Note: the PDK is modified. The flow below ran on IHP SG13G2 with a modified .lib file, in which the cells' delays, pin capacitances and power were randomly rescaled. The results are therefore not those of the original IHP SG13G2. The other PDK files (.lef, .gds, wire RC) are unchanged.

`src/rtl/icache_refill_engine_pkg.sv`:
```
// Shared parameters, derived widths, FSM state encoding and small slot helpers
// for the I-cache refill engine.
//   No ports; imported by the interface, the beat sequencer and the top.
package icache_refill_engine_pkg;

  localparam int TAG_W         = 8;
  localparam int SET_W         = 4;
  localparam int NUM_WAYS      = 4;
  localparam int WORD_W        = 20;
  localparam int WORDS_PER_BLK = 16;
  localparam int BEAT_WORDS    = 2;

  localparam int OFF_W   = $clog2(WORDS_PER_BLK);
  localparam int BEATS   = WORDS_PER_BLK / BEAT_WORDS;
  // A single-beat block still needs a 1-bit slot/counter field.
  localparam int BEAT_W  = (BEATS > 1) ? $clog2(BEATS) : 1;
  localparam int WAY_W   = $clog2(NUM_WAYS);
  localparam int BW_LOG  = $clog2(BEAT_WORDS);
  localparam int ADDR_W  = TAG_W + SET_W + OFF_W;
  localparam int BEAT_DW = BEAT_WORDS * WORD_W;

  // Clears the word-within-beat bits of an offset (powers of two only).
  localparam logic [OFF_W-1:0] OFF_BEAT_MASK = OFF_W'(WORDS_PER_BLK - BEAT_WORDS);
  localparam logic [OFF_W-1:0] OFF_WORD_MASK = OFF_W'(BEAT_WORDS - 1);

  typedef enum logic [1:0] {
    ST_IDLE   = 2'd0,
    ST_REQ    = 2'd1,
    ST_FILL   = 2'd2,
    ST_COMMIT = 2'd3
  } state_e;

  function automatic logic [BEAT_W-1:0] crit_beat_of(input logic [OFF_W-1:0] off);
    return BEAT_W'(off >> BW_LOG);
  endfunction

  function automatic logic [BEAT_W-1:0] wrap_slot(input logic [BEAT_W-1:0] base,
                                                  input logic [BEAT_W-1:0] cnt);
    logic [BEAT_W:0] sum;
    sum = {1'b0, base} + {1'b0, cnt};
    return BEAT_W'(sum % BEATS);
  endfunction

endpackage

```
`src/rtl/icache_refill_engine_if.sv`:
```
// Bus bundle between the refill engine and its neighbours: lookup pipeline
// (miss request), memory (block request and return beats), data array, tag
// array, early-restart word, plus the global halt and busy status.
//   master : the refill engine
//   slave  : the surrounding pipeline / memory / arrays (or a testbench)
interface icache_refill_engine_if;
  import icache_refill_engine_pkg::*;

  logic                i_halt;
  logic                i_miss_valid;
  logic [TAG_W-1:0]    i_miss_tag;
  logic [SET_W-1:0]    i_miss_set;
  logic [OFF_W-1:0]    i_miss_offset;
  logic [WAY_W-1:0]    i_victim_way;
  logic                o_miss_ready;

  logic [ADDR_W-1:0]   o_mem_req_addr;
  logic                o_mem_req_valid;
  logic                i_mem_req_ready;
  logic [BEAT_DW-1:0]  i_mem_data;
  logic                i_mem_data_valid;
  logic                o_mem_data_ready;

  logic                o_da_wr_valid;
  logic [SET_W-1:0]    o_da_set;
  logic [WAY_W-1:0]    o_da_way;
  logic [BEAT_W-1:0]   o_da_beat;
  logic [BEAT_DW-1:0]  o_da_wr_data;
  logic                i_da_wr_ready;

  logic                o_tag_wr_valid;
  logic [SET_W-1:0]    o_tag_set;
  logic [WAY_W-1:0]    o_tag_way;
  logic [TAG_W-1:0]    o_tag_wr_tag;
  logic                i_tag_wr_ready;

  logic [WORD_W-1:0]   o_crit_word;
  logic                o_crit_word_valid;
  logic                o_busy;

  modport master (
    input  i_halt, i_miss_valid, i_miss_tag, i_miss_set, i_miss_offset, i_victim_way,
           i_mem_req_ready, i_mem_data, i_mem_data_valid, i_da_wr_ready, i_tag_wr_ready,
    output o_miss_ready, o_mem_req_addr, o_mem_req_valid, o_mem_data_ready,
           o_da_wr_valid, o_da_set, o_da_way, o_da_beat, o_da_wr_data,
           o_tag_wr_valid, o_tag_set, o_tag_way, o_tag_wr_tag,
           o_crit_word, o_crit_word_valid, o_busy
  );

  modport slave (
    output i_halt, i_miss_valid, i_miss_tag, i_miss_set, i_miss_offset, i_victim_way,
           i_mem_req_ready, i_mem_data, i_mem_data_valid, i_da_wr_ready, i_tag_wr_ready,
    input  o_miss_ready, o_mem_req_addr, o_mem_req_valid, o_mem_data_ready,
           o_da_wr_valid, o_da_set, o_da_way, o_da_beat, o_da_wr_data,
           o_tag_wr_valid, o_tag_set, o_tag_way, o_tag_wr_tag,
           o_crit_word, o_crit_word_valid, o_busy
  );

endinterface

```
`src/rtl/icache_refill_engine_refill_beat_sequencer.sv`:
```
// Beat sequencer for a block refill: counts transferred beats and turns the
// count into the wrap-order slot index starting at the critical beat.
//   clk, arst_n  : clock, async active-low reset
//   i_clear      : restart the count (request handshake)
//   i_advance    : one beat transferred this cycle
//   i_crit_beat  : slot of the first (critical) beat
//   o_slot       : data-array slot for the current beat
//   o_first      : current beat is the first of the block
//   o_last       : current beat is the last of the block
module refill_beat_sequencer
  import icache_refill_engine_pkg::*;
(
  input  logic              clk,
  input  logic              arst_n,
  input  logic              i_clear,
  input  logic              i_advance,
  input  logic [BEAT_W-1:0] i_crit_beat,
  output logic [BEAT_W-1:0] o_slot,
  output logic              o_first,
  output logic              o_last
);

  logic [BEAT_W-1:0] beat_cnt_q, beat_cnt_d;

  assign o_first = (beat_cnt_q == '0);
  assign o_last  = (beat_cnt_q == BEAT_W'(BEATS - 1));
  assign o_slot  = wrap_slot(i_crit_beat, beat_cnt_q);

  always_comb begin
    beat_cnt_d = beat_cnt_q;
    if (i_clear) begin
      beat_cnt_d = '0;
    end else if (i_advance) begin
      // Returning to 0 after the last beat keeps the count clean for the
      // next miss even when BEATS is not a full power of the field width.
      beat_cnt_d = o_last ? '0 : beat_cnt_q + BEAT_W'(1);
    end
  end

  always_ff @(posedge clk or negedge arst_n) begin
    if (!arst_n) beat_cnt_q <= '0;
    else         beat_cnt_q <= beat_cnt_d;
  end

endmodule

```
`src/rtl/icache_refill_engine.sv`:
```
// I-cache miss refill engine. Accepts one miss, issues a critical-beat-first
// block fetch, streams every returned beat straight into the data array,
// forwards the missed word as soon as its beat arrives, and commits the new
// tag only after the whole block is written.
//   clk     : clock
//   arst_n  : asynchronous active-low reset
//   bus     : miss / memory / data-array / tag-array / early-restart bundle
//
//   state     | meaning
//   ----------+--------------------------------------------------------
//   ST_IDLE   | waiting for a miss; o_miss_ready = ~i_halt
//   ST_REQ    | block request on the memory port until accepted
//   ST_FILL   | beats streamed into the data array in wrap order
//   ST_COMMIT | tag write of the completed block
module icache_refill_engine
  import icache_refill_engine_pkg::*;
(
  input  logic                  clk,
  input  logic                  arst_n,
  icache_refill_engine_if.master bus
);

  state_e            state_q, state_d;
  logic [TAG_W-1:0]  tag_q, tag_d;
  logic [SET_W-1:0]  set_q, set_d;
  logic [OFF_W-1:0]  off_q, off_d;
  logic [WAY_W-1:0]  way_q, way_d;
  logic [WORD_W-1:0] crit_word_q, crit_word_d;
  logic              crit_valid_q, crit_valid_d;

  logic              in_fill;
  logic              miss_ready;
  logic              tag_wr_valid;
  logic              miss_fire, req_fire, beat_fire, commit_fire;
  logic [BEAT_W-1:0] slot;
  logic              first_beat, last_beat;
  logic [OFF_W-1:0]  word_sel;
  logic [WORD_W-1:0] crit_pick;

  assign in_fill      = (state_q == ST_FILL);
  assign miss_ready   = (state_q == ST_IDLE) && !bus.i_halt;
  assign tag_wr_valid = (state_q == ST_COMMIT) && !bus.i_halt;

  assign miss_fire   = miss_ready && bus.i_miss_valid;
  // The request cannot be withdrawn once raised, so an acceptance seen while
  // halted still counts; otherwise memory would answer a request we forgot.
  assign req_fire    = (state_q == ST_REQ) && bus.i_mem_req_ready;
  assign beat_fire   = in_fill && bus.i_mem_data_valid && bus.i_da_wr_ready && !bus.i_halt;
  assign commit_fire = tag_wr_valid && bus.i_tag_wr_ready;

  refill_beat_sequencer u_seq (
    .clk         (clk),
    .arst_n      (arst_n),
    .i_clear     (req_fire),
    .i_advance   (beat_fire),
    .i_crit_beat (crit_beat_of(off_q)),
    .o_slot      (slot),
    .o_first     (first_beat),
    .o_last      (last_beat)
  );

  assign word_sel  = off_q & OFF_WORD_MASK;
  assign crit_pick = bus.i_mem_data[int'(word_sel)*WORD_W +: WORD_W];

  assign bus.o_miss_ready      = miss_ready;
  assign bus.o_busy            = (state_q != ST_IDLE);
  assign bus.o_mem_req_valid   = (state_q == ST_REQ);
  assign bus.o_mem_req_addr    = {tag_q, set_q, off_q & OFF_BEAT_MASK};
  assign bus.o_mem_data_ready  = in_fill && bus.i_da_wr_ready && !bus.i_halt;
  assign bus.o_da_wr_valid     = in_fill && bus.i_mem_data_valid && !bus.i_halt;
  assign bus.o_da_set          = set_q;
  assign bus.o_da_way          = way_q;
  assign bus.o_da_beat         = slot;
  // Gated so stray memory data never shows on the array bus outside FILL.
  assign bus.o_da_wr_data      = in_fill ? bus.i_mem_data : '0;
  assign bus.o_tag_wr_valid    = tag_wr_valid;
  assign bus.o_tag_set         = set_q;
  assign bus.o_tag_way         = way_q;
  assign bus.o_tag_wr_tag      = tag_q;
  assign bus.o_crit_word       = crit_word_q;
  assign bus.o_crit_word_valid = crit_valid_q;

  always_comb begin
    state_d      = state_q;
    tag_d        = tag_q;
    set_d        = set_q;
    off_d        = off_q;
    way_d        = way_q;
    crit_word_d  = crit_word_q;
    crit_valid_d = 1'b0;
    case (state_q)
      ST_IDLE: begin
        if (miss_fire) begin
          tag_d   = bus.i_miss_tag;
          set_d   = bus.i_miss_set;
          off_d   = bus.i_miss_offset;
          way_d   = bus.i_victim_way;
          state_d = ST_REQ;
        end
      end
      ST_REQ: begin
        if (req_fire) state_d = ST_FILL;
      end
      ST_FILL: begin
        if (beat_fire) begin
          if (first_beat) begin
            crit_word_d  = crit_pick;
            crit_valid_d = 1'b1;
          end
          if (last_beat) state_d = ST_COMMIT;
        end
      end
      ST_COMMIT: begin
        if (commit_fire) state_d = ST_IDLE;
      end
      default: state_d = ST_IDLE;
    endcase
  end

  always_ff @(posedge clk or negedge arst_n) begin
    if (!arst_n) begin
      state_q      <= ST_IDLE;
      tag_q        <= '0;
      set_q        <= '0;
      off_q        <= '0;
      way_q        <= '0;
      crit_word_q  <= '0;
      crit_valid_q <= 1'b0;
    end else begin
      state_q      <= state_d;
      tag_q        <= tag_d;
      set_q        <= set_d;
      off_q        <= off_d;
      way_q        <= way_d;
      crit_word_q  <= crit_word_d;
      crit_valid_q <= crit_valid_d;
    end
  end

endmodule

```
`src/flat_wrapper.sv`:
```
// flat-port wrapper written by rule: the top's interface ports become plain ports
module icache_refill_engine_flat import icache_refill_engine_pkg::*;
  (clk, arst_n, bus_i_halt, bus_i_miss_valid, bus_i_miss_tag, bus_i_miss_set, bus_i_miss_offset, bus_i_victim_way, bus_i_mem_req_ready, bus_i_mem_data, bus_i_mem_data_valid, bus_i_da_wr_ready, bus_i_tag_wr_ready, bus_o_miss_ready, bus_o_mem_req_addr, bus_o_mem_req_valid, bus_o_mem_data_ready, bus_o_da_wr_valid, bus_o_da_set, bus_o_da_way, bus_o_da_beat, bus_o_da_wr_data, bus_o_tag_wr_valid, bus_o_tag_set, bus_o_tag_way, bus_o_tag_wr_tag, bus_o_crit_word, bus_o_crit_word_valid, bus_o_busy);
  icache_refill_engine_if bus_i ();
  input  logic clk;
  input  logic arst_n;
  input wire logic [$bits(bus_i.i_halt)-1:0] bus_i_halt;
  input wire logic [$bits(bus_i.i_miss_valid)-1:0] bus_i_miss_valid;
  input wire logic [$bits(bus_i.i_miss_tag)-1:0] bus_i_miss_tag;
  input wire logic [$bits(bus_i.i_miss_set)-1:0] bus_i_miss_set;
  input wire logic [$bits(bus_i.i_miss_offset)-1:0] bus_i_miss_offset;
  input wire logic [$bits(bus_i.i_victim_way)-1:0] bus_i_victim_way;
  input wire logic [$bits(bus_i.i_mem_req_ready)-1:0] bus_i_mem_req_ready;
  input wire logic [$bits(bus_i.i_mem_data)-1:0] bus_i_mem_data;
  input wire logic [$bits(bus_i.i_mem_data_valid)-1:0] bus_i_mem_data_valid;
  input wire logic [$bits(bus_i.i_da_wr_ready)-1:0] bus_i_da_wr_ready;
  input wire logic [$bits(bus_i.i_tag_wr_ready)-1:0] bus_i_tag_wr_ready;
  output wire logic [$bits(bus_i.o_miss_ready)-1:0] bus_o_miss_ready;
  output wire logic [$bits(bus_i.o_mem_req_addr)-1:0] bus_o_mem_req_addr;
  output wire logic [$bits(bus_i.o_mem_req_valid)-1:0] bus_o_mem_req_valid;
  output wire logic [$bits(bus_i.o_mem_data_ready)-1:0] bus_o_mem_data_ready;
  output wire logic [$bits(bus_i.o_da_wr_valid)-1:0] bus_o_da_wr_valid;
  output wire logic [$bits(bus_i.o_da_set)-1:0] bus_o_da_set;
  output wire logic [$bits(bus_i.o_da_way)-1:0] bus_o_da_way;
  output wire logic [$bits(bus_i.o_da_beat)-1:0] bus_o_da_beat;
  output wire logic [$bits(bus_i.o_da_wr_data)-1:0] bus_o_da_wr_data;
  output wire logic [$bits(bus_i.o_tag_wr_valid)-1:0] bus_o_tag_wr_valid;
  output wire logic [$bits(bus_i.o_tag_set)-1:0] bus_o_tag_set;
  output wire logic [$bits(bus_i.o_tag_way)-1:0] bus_o_tag_way;
  output wire logic [$bits(bus_i.o_tag_wr_tag)-1:0] bus_o_tag_wr_tag;
  output wire logic [$bits(bus_i.o_crit_word)-1:0] bus_o_crit_word;
  output wire logic [$bits(bus_i.o_crit_word_valid)-1:0] bus_o_crit_word_valid;
  output wire logic [$bits(bus_i.o_busy)-1:0] bus_o_busy;
  assign bus_i.i_halt = bus_i_halt;
  assign bus_i.i_miss_valid = bus_i_miss_valid;
  assign bus_i.i_miss_tag = bus_i_miss_tag;
  assign bus_i.i_miss_set = bus_i_miss_set;
  assign bus_i.i_miss_offset = bus_i_miss_offset;
  assign bus_i.i_victim_way = bus_i_victim_way;
  assign bus_i.i_mem_req_ready = bus_i_mem_req_ready;
  assign bus_i.i_mem_data = bus_i_mem_data;
  assign bus_i.i_mem_data_valid = bus_i_mem_data_valid;
  assign bus_i.i_da_wr_ready = bus_i_da_wr_ready;
  assign bus_i.i_tag_wr_ready = bus_i_tag_wr_ready;
  assign bus_o_miss_ready = bus_i.o_miss_ready;
  assign bus_o_mem_req_addr = bus_i.o_mem_req_addr;
  assign bus_o_mem_req_valid = bus_i.o_mem_req_valid;
  assign bus_o_mem_data_ready = bus_i.o_mem_data_ready;
  assign bus_o_da_wr_valid = bus_i.o_da_wr_valid;
  assign bus_o_da_set = bus_i.o_da_set;
  assign bus_o_da_way = bus_i.o_da_way;
  assign bus_o_da_beat = bus_i.o_da_beat;
  assign bus_o_da_wr_data = bus_i.o_da_wr_data;
  assign bus_o_tag_wr_valid = bus_i.o_tag_wr_valid;
  assign bus_o_tag_set = bus_i.o_tag_set;
  assign bus_o_tag_way = bus_i.o_tag_way;
  assign bus_o_tag_wr_tag = bus_i.o_tag_wr_tag;
  assign bus_o_crit_word = bus_i.o_crit_word;
  assign bus_o_crit_word_valid = bus_i.o_crit_word_valid;
  assign bus_o_busy = bus_i.o_busy;
  icache_refill_engine u_core (.clk(clk), .arst_n(arst_n), .bus(bus_i));
endmodule
```
`config.mk`:
```
export PLATFORM = ihp-sg13g2
export DESIGN_NAME = icache_refill_engine_flat
export DESIGN_NICKNAME = d
export VERILOG_FILES = /design/src/rtl/icache_refill_engine_pkg.sv /design/src/rtl/icache_refill_engine_if.sv /design/src/rtl/icache_refill_engine_refill_beat_sequencer.sv /design/src/rtl/icache_refill_engine.sv /design/src/flat_wrapper.sv
export SDC_FILE = /design/constraint.sdc
export NUM_CORES = 1
export LEC_CHECK = 0
export ABC_AREA = 1
export BUFFER_PORTS_ARGS = -buffer_cell sg13g2_buf_2
export CORE_MARGIN = 20
export CORE_UTILIZATION = 35
export CTS_CLUSTER_SIZE = 5
export DETAILED_ROUTE_END_ITERATION = 10
export GPL_TIMING_DRIVEN = 0
export LIB_FILES = /design/modified/sg13g2_stdcell_typ_1p20V_25C.lib
export PLACE_DENSITY = 0.62
export SYNTH_ARGS = -nofsm -noshare
export SYNTH_HDL_FRONTEND = slang
export SYNTH_SLANG_ARGS = --single-unit
```
`constraint.sdc`:
```
create_clock -name clk -period 1.71 [get_ports clk]
set_input_delay 0.2565 -clock clk [delete_from_list [all_inputs] [get_ports clk]]
set_output_delay 0.2565 -clock clk [all_outputs]
set_load 0.1 [all_outputs]
```
`ihp-sg13g2_excerpts/config.mk`:
```
# Some lines of ihp-sg13g2/config.mk
# The design's config.mk overrides what is set with ?=.
export DONT_USE_CELLS += \
sg13g2_lgcp_1 \
sg13g2_sighold \
sg13g2_slgcp_1 \
sg13g2_dfrbp_2
export IO_PLACER_V ?= Metal2
export IO_PLACER_H ?= Metal3
export CORE_MARGIN ?= 17.5
export PLACE_DENSITY ?= 0.65
export MIN_ROUTING_LAYER    ?= Metal2
export MAX_ROUTING_LAYER    ?= Metal5
```
`ihp-sg13g2_excerpts/tech.lef`:
```
# Some lines of ihp-sg13g2/lef/sg13g2_tech.lef
LAYER Metal2
  TYPE ROUTING ;
  DIRECTION VERTICAL ;
  PITCH 0.48 ;
  WIDTH 0.20 ;
END Metal2
LAYER Metal3
  TYPE ROUTING ;
  DIRECTION HORIZONTAL ;
  PITCH 0.42 ;
  WIDTH 0.20 ;
END Metal3
LAYER Metal4
  TYPE ROUTING ;
  DIRECTION VERTICAL ;
  PITCH 0.48 ;
  WIDTH 0.20 ;
END Metal4
LAYER Metal5
  TYPE ROUTING ;
  DIRECTION HORIZONTAL ;
  PITCH 0.42 ;
  WIDTH 0.20 ;
END Metal5
# Some lines of ihp-sg13g2/lef/sg13g2_stdcell.lef
SITE CoreSite
  CLASS CORE ;
  SIZE 0.48 BY 3.78 ;
END CoreSite
```
`ihp-sg13g2_excerpts/setRC.tcl`:
```
# Some lines of ihp-sg13g2/setRC.tcl
# kohm/um and pF/um, for estimates until the routed wires are extracted.
set_layer_rc -layer Metal2 -resistance 2.53519E-03 -capacitance 1.69121E-04
set_layer_rc -layer Metal3 -resistance 1.54329E-03 -capacitance 1.82832E-04
set_layer_rc -layer Metal4 -resistance 6.31424E-04 -capacitance 1.66454E-04
set_layer_rc -layer Metal5 -resistance 6.84051E-04 -capacitance 8.57431E-05
set_wire_rc -signal -resistance 2.07259E-03 -capacitance 1.73072E-04
set_wire_rc -clock -resistance 2.48603E-03 -capacitance 1.44812E-04
```
`ihp-sg13g2_excerpts/modified/cells.lib`:
```
/* modified .lib (not the original values) */
/* An excerpt, not the whole library; the values are the modified ones that the flow read. It holds,
   for a selection of cell families, the type with the most instances after synthesis. It also
   covers part of the worst setup path after synthesis. Some of that path's arcs have their delay
   table, with only the index points near the path's slews and loads. Further tables are examples,
   with their first few index points only. Everything else is left out. */
/* /design/modified/sg13g2_stdcell_typ_1p20V_25C.lib (modified) */
library (sg13g2_stdcell_typ_1p20V_25C) {
  delay_model : table_lookup;
  capacitive_load_unit (1,pf);
  leakage_power_unit : "1pW";
  time_unit : "1ns";
  voltage_unit : "1V";
  nom_voltage : 1.2;
  power_lut_template (POWER_7x7ds1) {
    variable_1 : input_transition_time;
    variable_2 : total_output_net_capacitance;
  }
  lu_table_template (TIMING_DELAY_7x7ds1) {
    variable_1 : input_net_transition;
    variable_2 : total_output_net_capacitance;
  }
  power_lut_template (passive_POWER_7x1ds1) {
    variable_1 : input_transition_time;
  }
  cell (sg13g2_a21oi_1) {
    area : 9.072;
    cell_leakage_power : 106.464;
    pin (Y) {
      direction : "output";
      function : "!((A1*A2)+B1)";
      timing () {
        related_pin : "A1";
        timing_sense : negative_unate;
        timing_type : combinational;
        cell_rise (TIMING_DELAY_7x7ds1) {
          index_1 ("0.0186, 0.0966, 0.174");
          index_2 ("0.001, 0.0234, 0.039");
          values ( \
            "0.0304916, 0.116157, 0.174678", \
            "0.0472211, 0.137255, 0.196052", \
            "0.0563788, 0.154994, 0.214539" \
          );
        }
      }
      internal_power () {
        related_pin : "B1";
        rise_power (POWER_7x7ds1) {
          index_1 ("0.0186, 0.0966");
          index_2 ("0.001, 0.0234, 0.039");
          values ( \
            "0.00257959, 0.00309428, 0.0030468", \
            "0.00251122, 0.00280801, 0.00286326" \
          );
        }
      }
    }
    pin (A1) {
      direction : "input";
      capacitance : 0.00388796;
    }
    pin (A2) {
      direction : "input";
      capacitance : 0.00393384;
    }
    pin (B1) {
      direction : "input";
      capacitance : 0.00371299;
    }
  }
  cell (sg13g2_buf_1) {
    area : 7.2576;
    cell_leakage_power : 119.142;
    pin (X) {
      direction : "output";
      function : "A";
      timing () {
        related_pin : "A";
        timing_sense : positive_unate;
        timing_type : combinational;
        cell_rise (TIMING_DELAY_7x7ds1) {
          index_1 ("0.0186, 0.0966");
          index_2 ("0.001, 0.0234, 0.039");
          values ( \
            "0.0243534, 0.0565044, 0.0778566", \
            "0.0406574, 0.0731217, 0.0945087" \
          );
        }
      }
    }
    pin (A) {
      direction : "input";
      capacitance : 0.002535;
    }
  }
  cell (sg13g2_dfrbpq_1) {
    area : 48.9888;
    cell_leakage_power : 372.677;
    pin (Q) {
      direction : "output";
      function : "IQ";
      timing () {
        related_pin : "CLK";
        timing_sense : non_unate;
        timing_type : rising_edge;
        cell_fall (TIMING_DELAY_7x7ds1) {
          index_1 ("0.0186, 0.0966");
          index_2 ("0.001, 0.0234, 0.039, 0.0648");
          values ( \
            "0.121885, 0.165203, 0.192547, 0.237679", \
            "0.151596, 0.195014, 0.222466, 0.267574" \
          );
        }
      }
    }
    pin (CLK) {
      direction : "input";
      capacitance : 0.00288047;
      internal_power () {
        rise_power (passive_POWER_7x1ds1) {
          index_1 ("0.0186, 0.0966, 0.174");
          values ( \
            "0.0086165, 0.00831519, 0.00833578" \
          );
        }
      }
    }
    pin (D) {
      direction : "input";
      capacitance : 0.0014764;
    }
    pin (RESET_B) {
      direction : "input";
      capacitance : 0.00529013;
    }
    ff (IQ,IQN) {
      clear : "RESET_B'";
      clocked_on : "CLK";
      next_state : "D";
    }
  }
  cell (sg13g2_inv_1) {
    area : 5.4432;
    cell_leakage_power : 42.8422;
    pin (Y) {
      direction : "output";
      function : "!(A)";
      timing () {
        related_pin : "A";
        timing_sense : negative_unate;
        timing_type : combinational;
        cell_fall (TIMING_DELAY_7x7ds1) {
          index_1 ("0.0186, 0.0966");
          index_2 ("0.0648, 0.108, 0.18");
          values ( \
            "0.106292, 0.168245, 0.271482", \
            "0.138879, 0.200854, 0.304026" \
          );
        }
      }
    }
    pin (A) {
      direction : "input";
      capacitance : 0.0030395;
    }
  }
  cell (sg13g2_nand2_1) {
    area : 7.2576;
    cell_leakage_power : 73.121;
    pin (Y) {
      direction : "output";
      function : "!(A*B)";
      timing () {
        related_pin : "A";
        timing_sense : negative_unate;
        timing_type : combinational;
        cell_rise (TIMING_DELAY_7x7ds1) {
          index_1 ("0.0186, 0.0966");
          index_2 ("0.001, 0.0234");
          values ( \
            "0.0127221, 0.0486418", \
            "0.0244751, 0.0725273" \
          );
        }
      }
    }
    pin (A) {
      direction : "input";
      capacitance : 0.0034054;
    }
    pin (B) {
      direction : "input";
      capacitance : 0.00351418;
    }
  }
  cell (sg13g2_nor2_1) {
    area : 7.2576;
    cell_leakage_power : 85.4112;
    pin (Y) {
      direction : "output";
      function : "!(A+B)";
      timing () {
        related_pin : "A";
        timing_sense : negative_unate;
        timing_type : combinational;
        cell_rise (TIMING_DELAY_7x7ds1) {
          index_1 ("0.0186, 0.0966");
          index_2 ("0.001, 0.0234");
          values ( \
            "0.0205545, 0.0847293", \
            "0.0321492, 0.0999796" \
          );
        }
      }
      timing () {
        related_pin : "B";
        timing_sense : negative_unate;
        timing_type : combinational;
        cell_rise (TIMING_DELAY_7x7ds1) {
          index_1 ("0.0966, 0.174, 0.3294");
          index_2 ("0.0648, 0.108");
          values ( \
            "0.216657, 0.338507", \
            "0.233551, 0.35537", \
            "0.269128, 0.391237" \
          );
        }
      }
      internal_power () {
        related_pin : "B";
        rise_power (POWER_7x7ds1) {
          index_1 ("0.0186, 0.0966, 0.174");
          index_2 ("0.001, 0.0234, 0.039");
          values ( \
            "0.00191086, 0.00226826, 0.00227041", \
            "0.0018395, 0.00205158, 0.00208197", \
            "0.00197131, 0.00203266, 0.00204895" \
          );
        }
      }
    }
    pin (A) {
      direction : "input";
      capacitance : 0.00380085;
    }
    pin (B) {
      direction : "input";
      capacitance : 0.00364882;
    }
  }
  cell (sg13g2_tielo) {
    area : 7.2576;
    cell_leakage_power : 51.4847;
    pin (L_LO) {
      direction : "output";
      function : "0";
    }
  }
  cell (sg13g2_xnor2_1) {
    area : 14.5152;
    cell_leakage_power : 130.494;
    pin (Y) {
      direction : "output";
      function : "!(A^B)";
      timing () {
        related_pin : "A";
        timing_sense : non_unate;
        timing_type : combinational;
        cell_rise (TIMING_DELAY_7x7ds1) {
          index_1 ("0.0186, 0.0966");
          index_2 ("0.001, 0.0234, 0.039");
          values ( \
            "0.0271981, 0.0932075, 0.138174", \
            "0.0409689, 0.109291, 0.15444" \
          );
        }
      }
    }
    pin (A) {
      direction : "input";
      capacitance : 0.00730833;
    }
    pin (B) {
      direction : "input";
      capacitance : 0.0066148;
    }
  }
}
```
Results with the modified .lib:
# ---- Word level (Yosys, flattened, before mapping)
# Index checks and enable logic that the tools add are counted.
dict set report totals {
  ff_bits 44
}
dict set report classes {
  addsub 2
  multipliers 1
  eq_ne 9
  shifts 1
  mux 13
  reduce_logical 19
}
# op count
set ops {}
lappend ops {{$mux W40} 1}
lappend ops {{$shiftx A40 B32 Y20} 1}
lappend ops {{$logic_and A1 B1 Y1} 11}
lappend ops {{$mux W2} 5}
lappend ops {{$mux W3} 3}
lappend ops {{$pmux W2 S4} 1}
lappend ops {{$ne A2 B1 Y1 const B} 3}
lappend ops {{$reduce_and A5 Y1} 1}
lappend ops {{$eq A2 B2 Y1 const B} 2}
lappend ops {{$mul A1 B3 Y4 const B} 1}
lappend ops {{$ne A2 B2 Y1 const B} 2}
lappend ops {{$reduce_bool A2 Y1} 2}
lappend ops {{$add A3 B1 Y3 const B} 1}
lappend ops {{$add A3 B3 Y3} 1}
lappend ops {{$eq A3 B3 Y1 const B} 1}
lappend ops {{$logic_not A3 Y1} 1}
lappend ops {{$mux W1} 3}
lappend ops {{$reduce_and A3 Y1} 1}
lappend ops {{$eq A2 B1 Y1 const B} 1}
lappend ops {{$logic_not A2 Y1} 1}
lappend ops {{$reduce_and A2 Y1} 1}
lappend ops {{$logic_not A1 Y1} 1}

# ---- Longest topological paths before layout
dict set report logic_depth {
  word_depth 6
  depth_mapped 7
  depth_no_buf 6
}

# ---- Modules after synthesis
# Synthesis repeated with hierarchy kept, for this count alone.
dict set report hier_totals {
  cells_unflattened 358
  area_unflattened_um2 5078.5
}
# mod instances cells_each area_per_inst_um2
set by_module_without_submodules {}
lappend by_module_without_submodules {icache_refill_engine 1 328 4683.0}
lappend by_module_without_submodules {refill_beat_sequencer 1 30 395.5}

# ---- Worst setup path after synthesis
# OpenSTA, ideal clock, no wires.
dict set report synth_timing {
  path_type {register to output}
  from {reg u_core.state_q[0]}
  to {out bus_o_miss_ready}
  arrival_ns 0.726
  required_ns 1.454
  slack_ns 0.728
  path_stages_with_launch 4
  path_buffers 0
  cell_sequence {dfrbpq_1 > nor2_1 > inv_1 > nor2_1}
}
dict set report synth_via {
  elab_chain_cells 2
}
# element line
set synth_lines {}
lappend synth_lines {{start: declaration} icache_refill_engine.sv:23} ;# state_e state_q, state_d;
lappend synth_lines {{start signal: assignment} icache_refill_engine.sv:130} ;# state_q <= state_d;
lappend synth_lines {{$logic_not A2 Y1} icache_refill_engine.sv:41} ;# assign miss_ready = (state_q == ST_IDLE) && !bus.i_halt;
lappend synth_lines {{$logic_and A1 B1 Y1} icache_refill_engine.sv:41}
lappend synth_lines {{end: declaration} flat_wrapper.sv:18} ;# output wire logic [$bits(bus_i.o_miss_ready)-1:0] bus_o_miss_ready;
# Every way passes these cells.

# ---- Worst setup path in the final report
dict set report layout_timing {
  from {reg u_core.state_q[1]}
  to {out bus_o_da_wr_data[0]}
}
dict set report layout_via {
  elab_chain_cells 2
}
# element line
set layout_lines {}
lappend layout_lines {{$eq A2 B2 Y1} icache_refill_engine.sv:40} ;# assign in_fill = (state_q == ST_FILL);
lappend layout_lines {{$mux W40} icache_refill_engine.sv:75} ;# assign bus.o_da_wr_data = in_fill ? bus.i_mem_data : '0;
lappend layout_lines {{end: declaration} flat_wrapper.sv:26} ;# output wire logic [$bits(bus_i.o_da_wr_data)-1:0] bus_o_da_wr_data;
# Every way passes these cells.

# ---- Cells and area after synthesis, for the excerpt's cell types
# cell_type count area_um2
set synth_cell_usage {}
lappend synth_cell_usage {nor2_1 131 950.7}
lappend synth_cell_usage {inv_1 47 255.8}
lappend synth_cell_usage {dfrbpq_1 44 2155.5}
lappend synth_cell_usage {a21oi_1 39 353.8}
lappend synth_cell_usage {buf_1 33 239.5}
lappend synth_cell_usage {nand2_1 15 108.9}
lappend synth_cell_usage {xnor2_1 3 43.5}
lappend synth_cell_usage {tielo 1 7.3}
lappend synth_cell_usage {{types not in the excerpt (12)} 46 466.3}
lappend synth_cell_usage {{all cells} 359 4581.4}

# ---- Slew, load and delay along the worst setup path after synthesis
# OpenSTA, ideal clock, no wires.
dict set report synth_path_start {
  path_type {register to output}
  launch_clk_at_ns 0.0000
}
# cell_type pins edges in_slew_ns load_pF arc_delay_ns
set synth_path_arcs {}
lappend synth_path_arcs {dfrbpq_1 {CLK to Q} {rise to fall} 0.0000 0.0296 0.1690}
lappend synth_path_arcs {nor2_1 {A to Y} {fall to rise} 0.0767 0.0067 0.0463}
lappend synth_path_arcs {inv_1 {A to Y} {rise to fall} 0.0396 0.1036 0.1707}
lappend synth_path_arcs {nor2_1 {B to Y} {fall to rise} 0.2049 0.1000 0.3399}
dict set report synth_capture {
  arrival_ns 0.7258
  required_ns 1.4535
  slack_ns 0.7276
}

Results with the modified .lib:
==> flow_summary.toml <==
[critical_path]
worstSetupPathType = "reg2out"
r2r_start = "u_core.state_q[0]"
required_ns = 1.45
crit_path_end_kind = "output port"
cp_max_fo = 8
slowest_stage = "dfrbpq_1"
r2r-end = "u_core.bus.o_da_way[0]"
startpoint_type = "flip-flop"
crit_arrival_ns = 0.73
path_cells = "nand2_1 > buf_1 > buf_1 > nor2b_1 > buf_2"
crit_start = "u_core.state_q[1]"
crit_top_cell = "buf_1"
critPathMaxStageDelay_ns = 0.20
critPathCapture = "bus_o_da_wr_data[0]"
ff2ff_path_depth = 7
r2r_setup_slack_ns = 1.00

[detailed_routing]
drt_iter0_drc = 116
metal4_length_um = 138
wl_metal2_um = 7030
vias = 2688
wl_metal3_um = 6630
vias_per_cell = 4.75
dr.pass1.iters = 4
drcViolationCount = 0
wl_per_cell_um = 24.4
wl_um = 13800
drtAntennaViolNets = 0

[synthesis]
netlist_area_sq_um = 4580
synth-seq-cells = 44
synth_cell_types = 20
yosys_warnings = 1
syn_inst = 359
syn_nets = 425
ys.flop_type = "dfrbpq_1"
post_synth.cell_area_avg_sq_um = 12.8
netlist.area_leader.share = 0.470
yosysTopAreaCell = "dfrbpq_1"
yosysMostFrequentCell = "nor2_1"
synth_area_leaders = "dfrbpq_1 (47%), nor2_1 (21%), a21oi_1 (7.7%)"
ys_seq_area_frac = 0.470
synthTopCellsByCount = "nor2_1 (131), inv_1 (47), dfrbpq_1 (44)"

[placed_design]
gp_congestion = 0.614
portBuffers = 170
placed_cell_area_sq_um = 6300
place_hpwl_um = 11700

[sta]
worst_pin_slew_ns = 0.127
slew-limit-headroom = 0.950
max_freq_ghz = 1.02
whs_ns = 0.208
drv_slew = 0
finClkSkew_ns = 0.00198
setup_tns_ns = 0
final_hold_viol_count = 0
rsz0062_at_grt = "false"
finalCriticalPeriod_ns = 0.984
finalSetupViolCount = 0
drv_fanout = 0
fin_crit_sh = 0.575

[clock_tree]
cts_htree_levels = 3
cts_sinks = 44
cts_setup_buffers = 0
cts_root_buf = "buf_4"
cts_hold_buffers = 0
cts_buffers = 9
cts_resized = 0
clkSlewWorstSetupHoldPaths_ns = 0.02
insertion_delay_ns = 0.11
cts_tree = "done"
clock_path_buffers = 2

[grt]
grt_pass1_wl_um = 20300
grt_pass1_vias = 2829
grt.overflow.total = 0
track_usage = 0.0784
grt_max_degree = 9
antenna_found_initial = 0

[die]
fp-row-count = 29
design.core.area_sq_um = 12500
tap_cells = 0
dieHeight_um = 154
die_x_um = 154
start_util = 0.366
dieArea_sq_um = 23800
io_pins = 172

[power]
p_int_mw = 2.84
powerDensity_nw_per_um2 = 1090
p_switching_mw = 4.16
clkPwrFrac = 0.072
irDropWorstVdd_mv = 11.5
sequentialPowerShare = 0.254
swShare = 0.594
combPwrFrac = 0.675
power_leakage_nw = 369

[layout]
nNetsFinal = 630
fillers = 789
syn_to_final_growth_pct = 40.8
drive_gt1_frac = 0.334
postLayoutCellArea_sq_um = 6450
insertedDiodeCount = 0
final_util = 0.515

[run_status]
status = "complete, no violations"

[flow_run]
drv_cap = 0

[min_path]
min_path_type = "reg2reg"
-- logic make-up (layout without fill, tap and decap cells) --
kind of cell           Yosys count  count (layout)  synth area share
AO/OA/AOI/OAI                   39              39            0.0772
flip-flops                      44              44             0.470
XOR/XNOR                         6               6            0.0190
AND/OR/NAND/NOR                182             182             0.307
buffers and inverters           87             294             0.125
other                            1               1           0.00158
-- cells in the final DEF, fill, tap and decap left out, types with 4 or more instances in the layout --
master / count
buf_2: 174
buf_1: 57
buf_4: 11
nand3_1: 4
nor2_1: 131
dfrbpq_1: 44
nor2b_1: 23
inv_1: 51
a21oi_1: 39
nand2_1: 15
-- power groups by stage --
stage | clock [mW] | sequential [mW] | combinational [mW]
after floorplan | 0 | 3.06 | 2.35
after global placement | 0 | 1.77 | 4.68
after detailed placement | 0 | 1.78 | 4.77
after CTS | 0.517 | 1.78 | 4.77
after global routing | 0.557 | 1.82 | 4.92
final | 0.503 | 1.78 | 4.72
-- worst min-delay path by stage --
stage | start | to | slack, ns | depth (start not counted)
detailed placement | u_core.bus.o_crit_word[11] | u_core.bus.o_crit_word[11] | 0.20 | 2
global placement | u_core.bus.o_crit_word[4] | u_core.bus.o_crit_word[4] | 0.20 | 2
finish | u_core.bus.o_crit_word[7] | u_core.bus.o_crit_word[7] | 0.21 | 2
floorplan | u_core.off_q[3] | u_core.off_q[3] | 0.21 | 2
CTS | u_core.bus.o_crit_word[0] | u_core.bus.o_crit_word[0] | 0.21 | 2
global route | u_core.bus.o_crit_word[5] | u_core.bus.o_crit_word[5] | 0.22 | 2
-- worst max-delay path, delay by kind of cell (launching register included) --
kind	cells	cell delay, ns
flops	1	0.20
simple gates	2	0.16
buf+inv	3	0.25
-- final cells by class --
cell class	instances	area, sq um	share of cell area
multi-input combinational	227	1850	0.286
tie	1	7.26	0.00113
buffer	39	305	0.0473
clock buffer	9	131	0.0203
clock inverter	4	21.8	0.00338
sequential	44	2160	0.334
inverter	48	267	0.0414
timing repair buffer	194	1720	0.266
-- metal layers --
metal / part of all wire / global-route usage / vias up
Metal5: 0 / 0 / -
Metal4: 0.010 / 0.00135 / 0
Metal3: 0.48 / 0.131 / 17
Metal2: 0.51 / 0.188 / 1167
Metal1: - / - / 1504
-- stage by stage --
step                power (mW)  setup WS (ns)  cells
CTS                       7.07          0.704    566
global placement          6.45          0.887    529
floorplan                 5.40          0.728    359
finish                    7.00          0.726    566
detailed placement        6.55          0.828    553
global route              7.30          0.641    566
-- registers in the layout, summed over array words and instances, names as in the netlist --
name,flops
u_core.bus.o_tag_wr_tag,8
u_core.bus.o_crit_word_valid,1
u_core.bus.o_crit_word,20
u_core.bus.o_da_set,4
u_core.off_q,4
u_core.u_seq.beat_cnt_q,3
u_core.bus.o_da_way,2
u_core.state_q,2
Note: power is estimated with default switching activity, not from simulation.
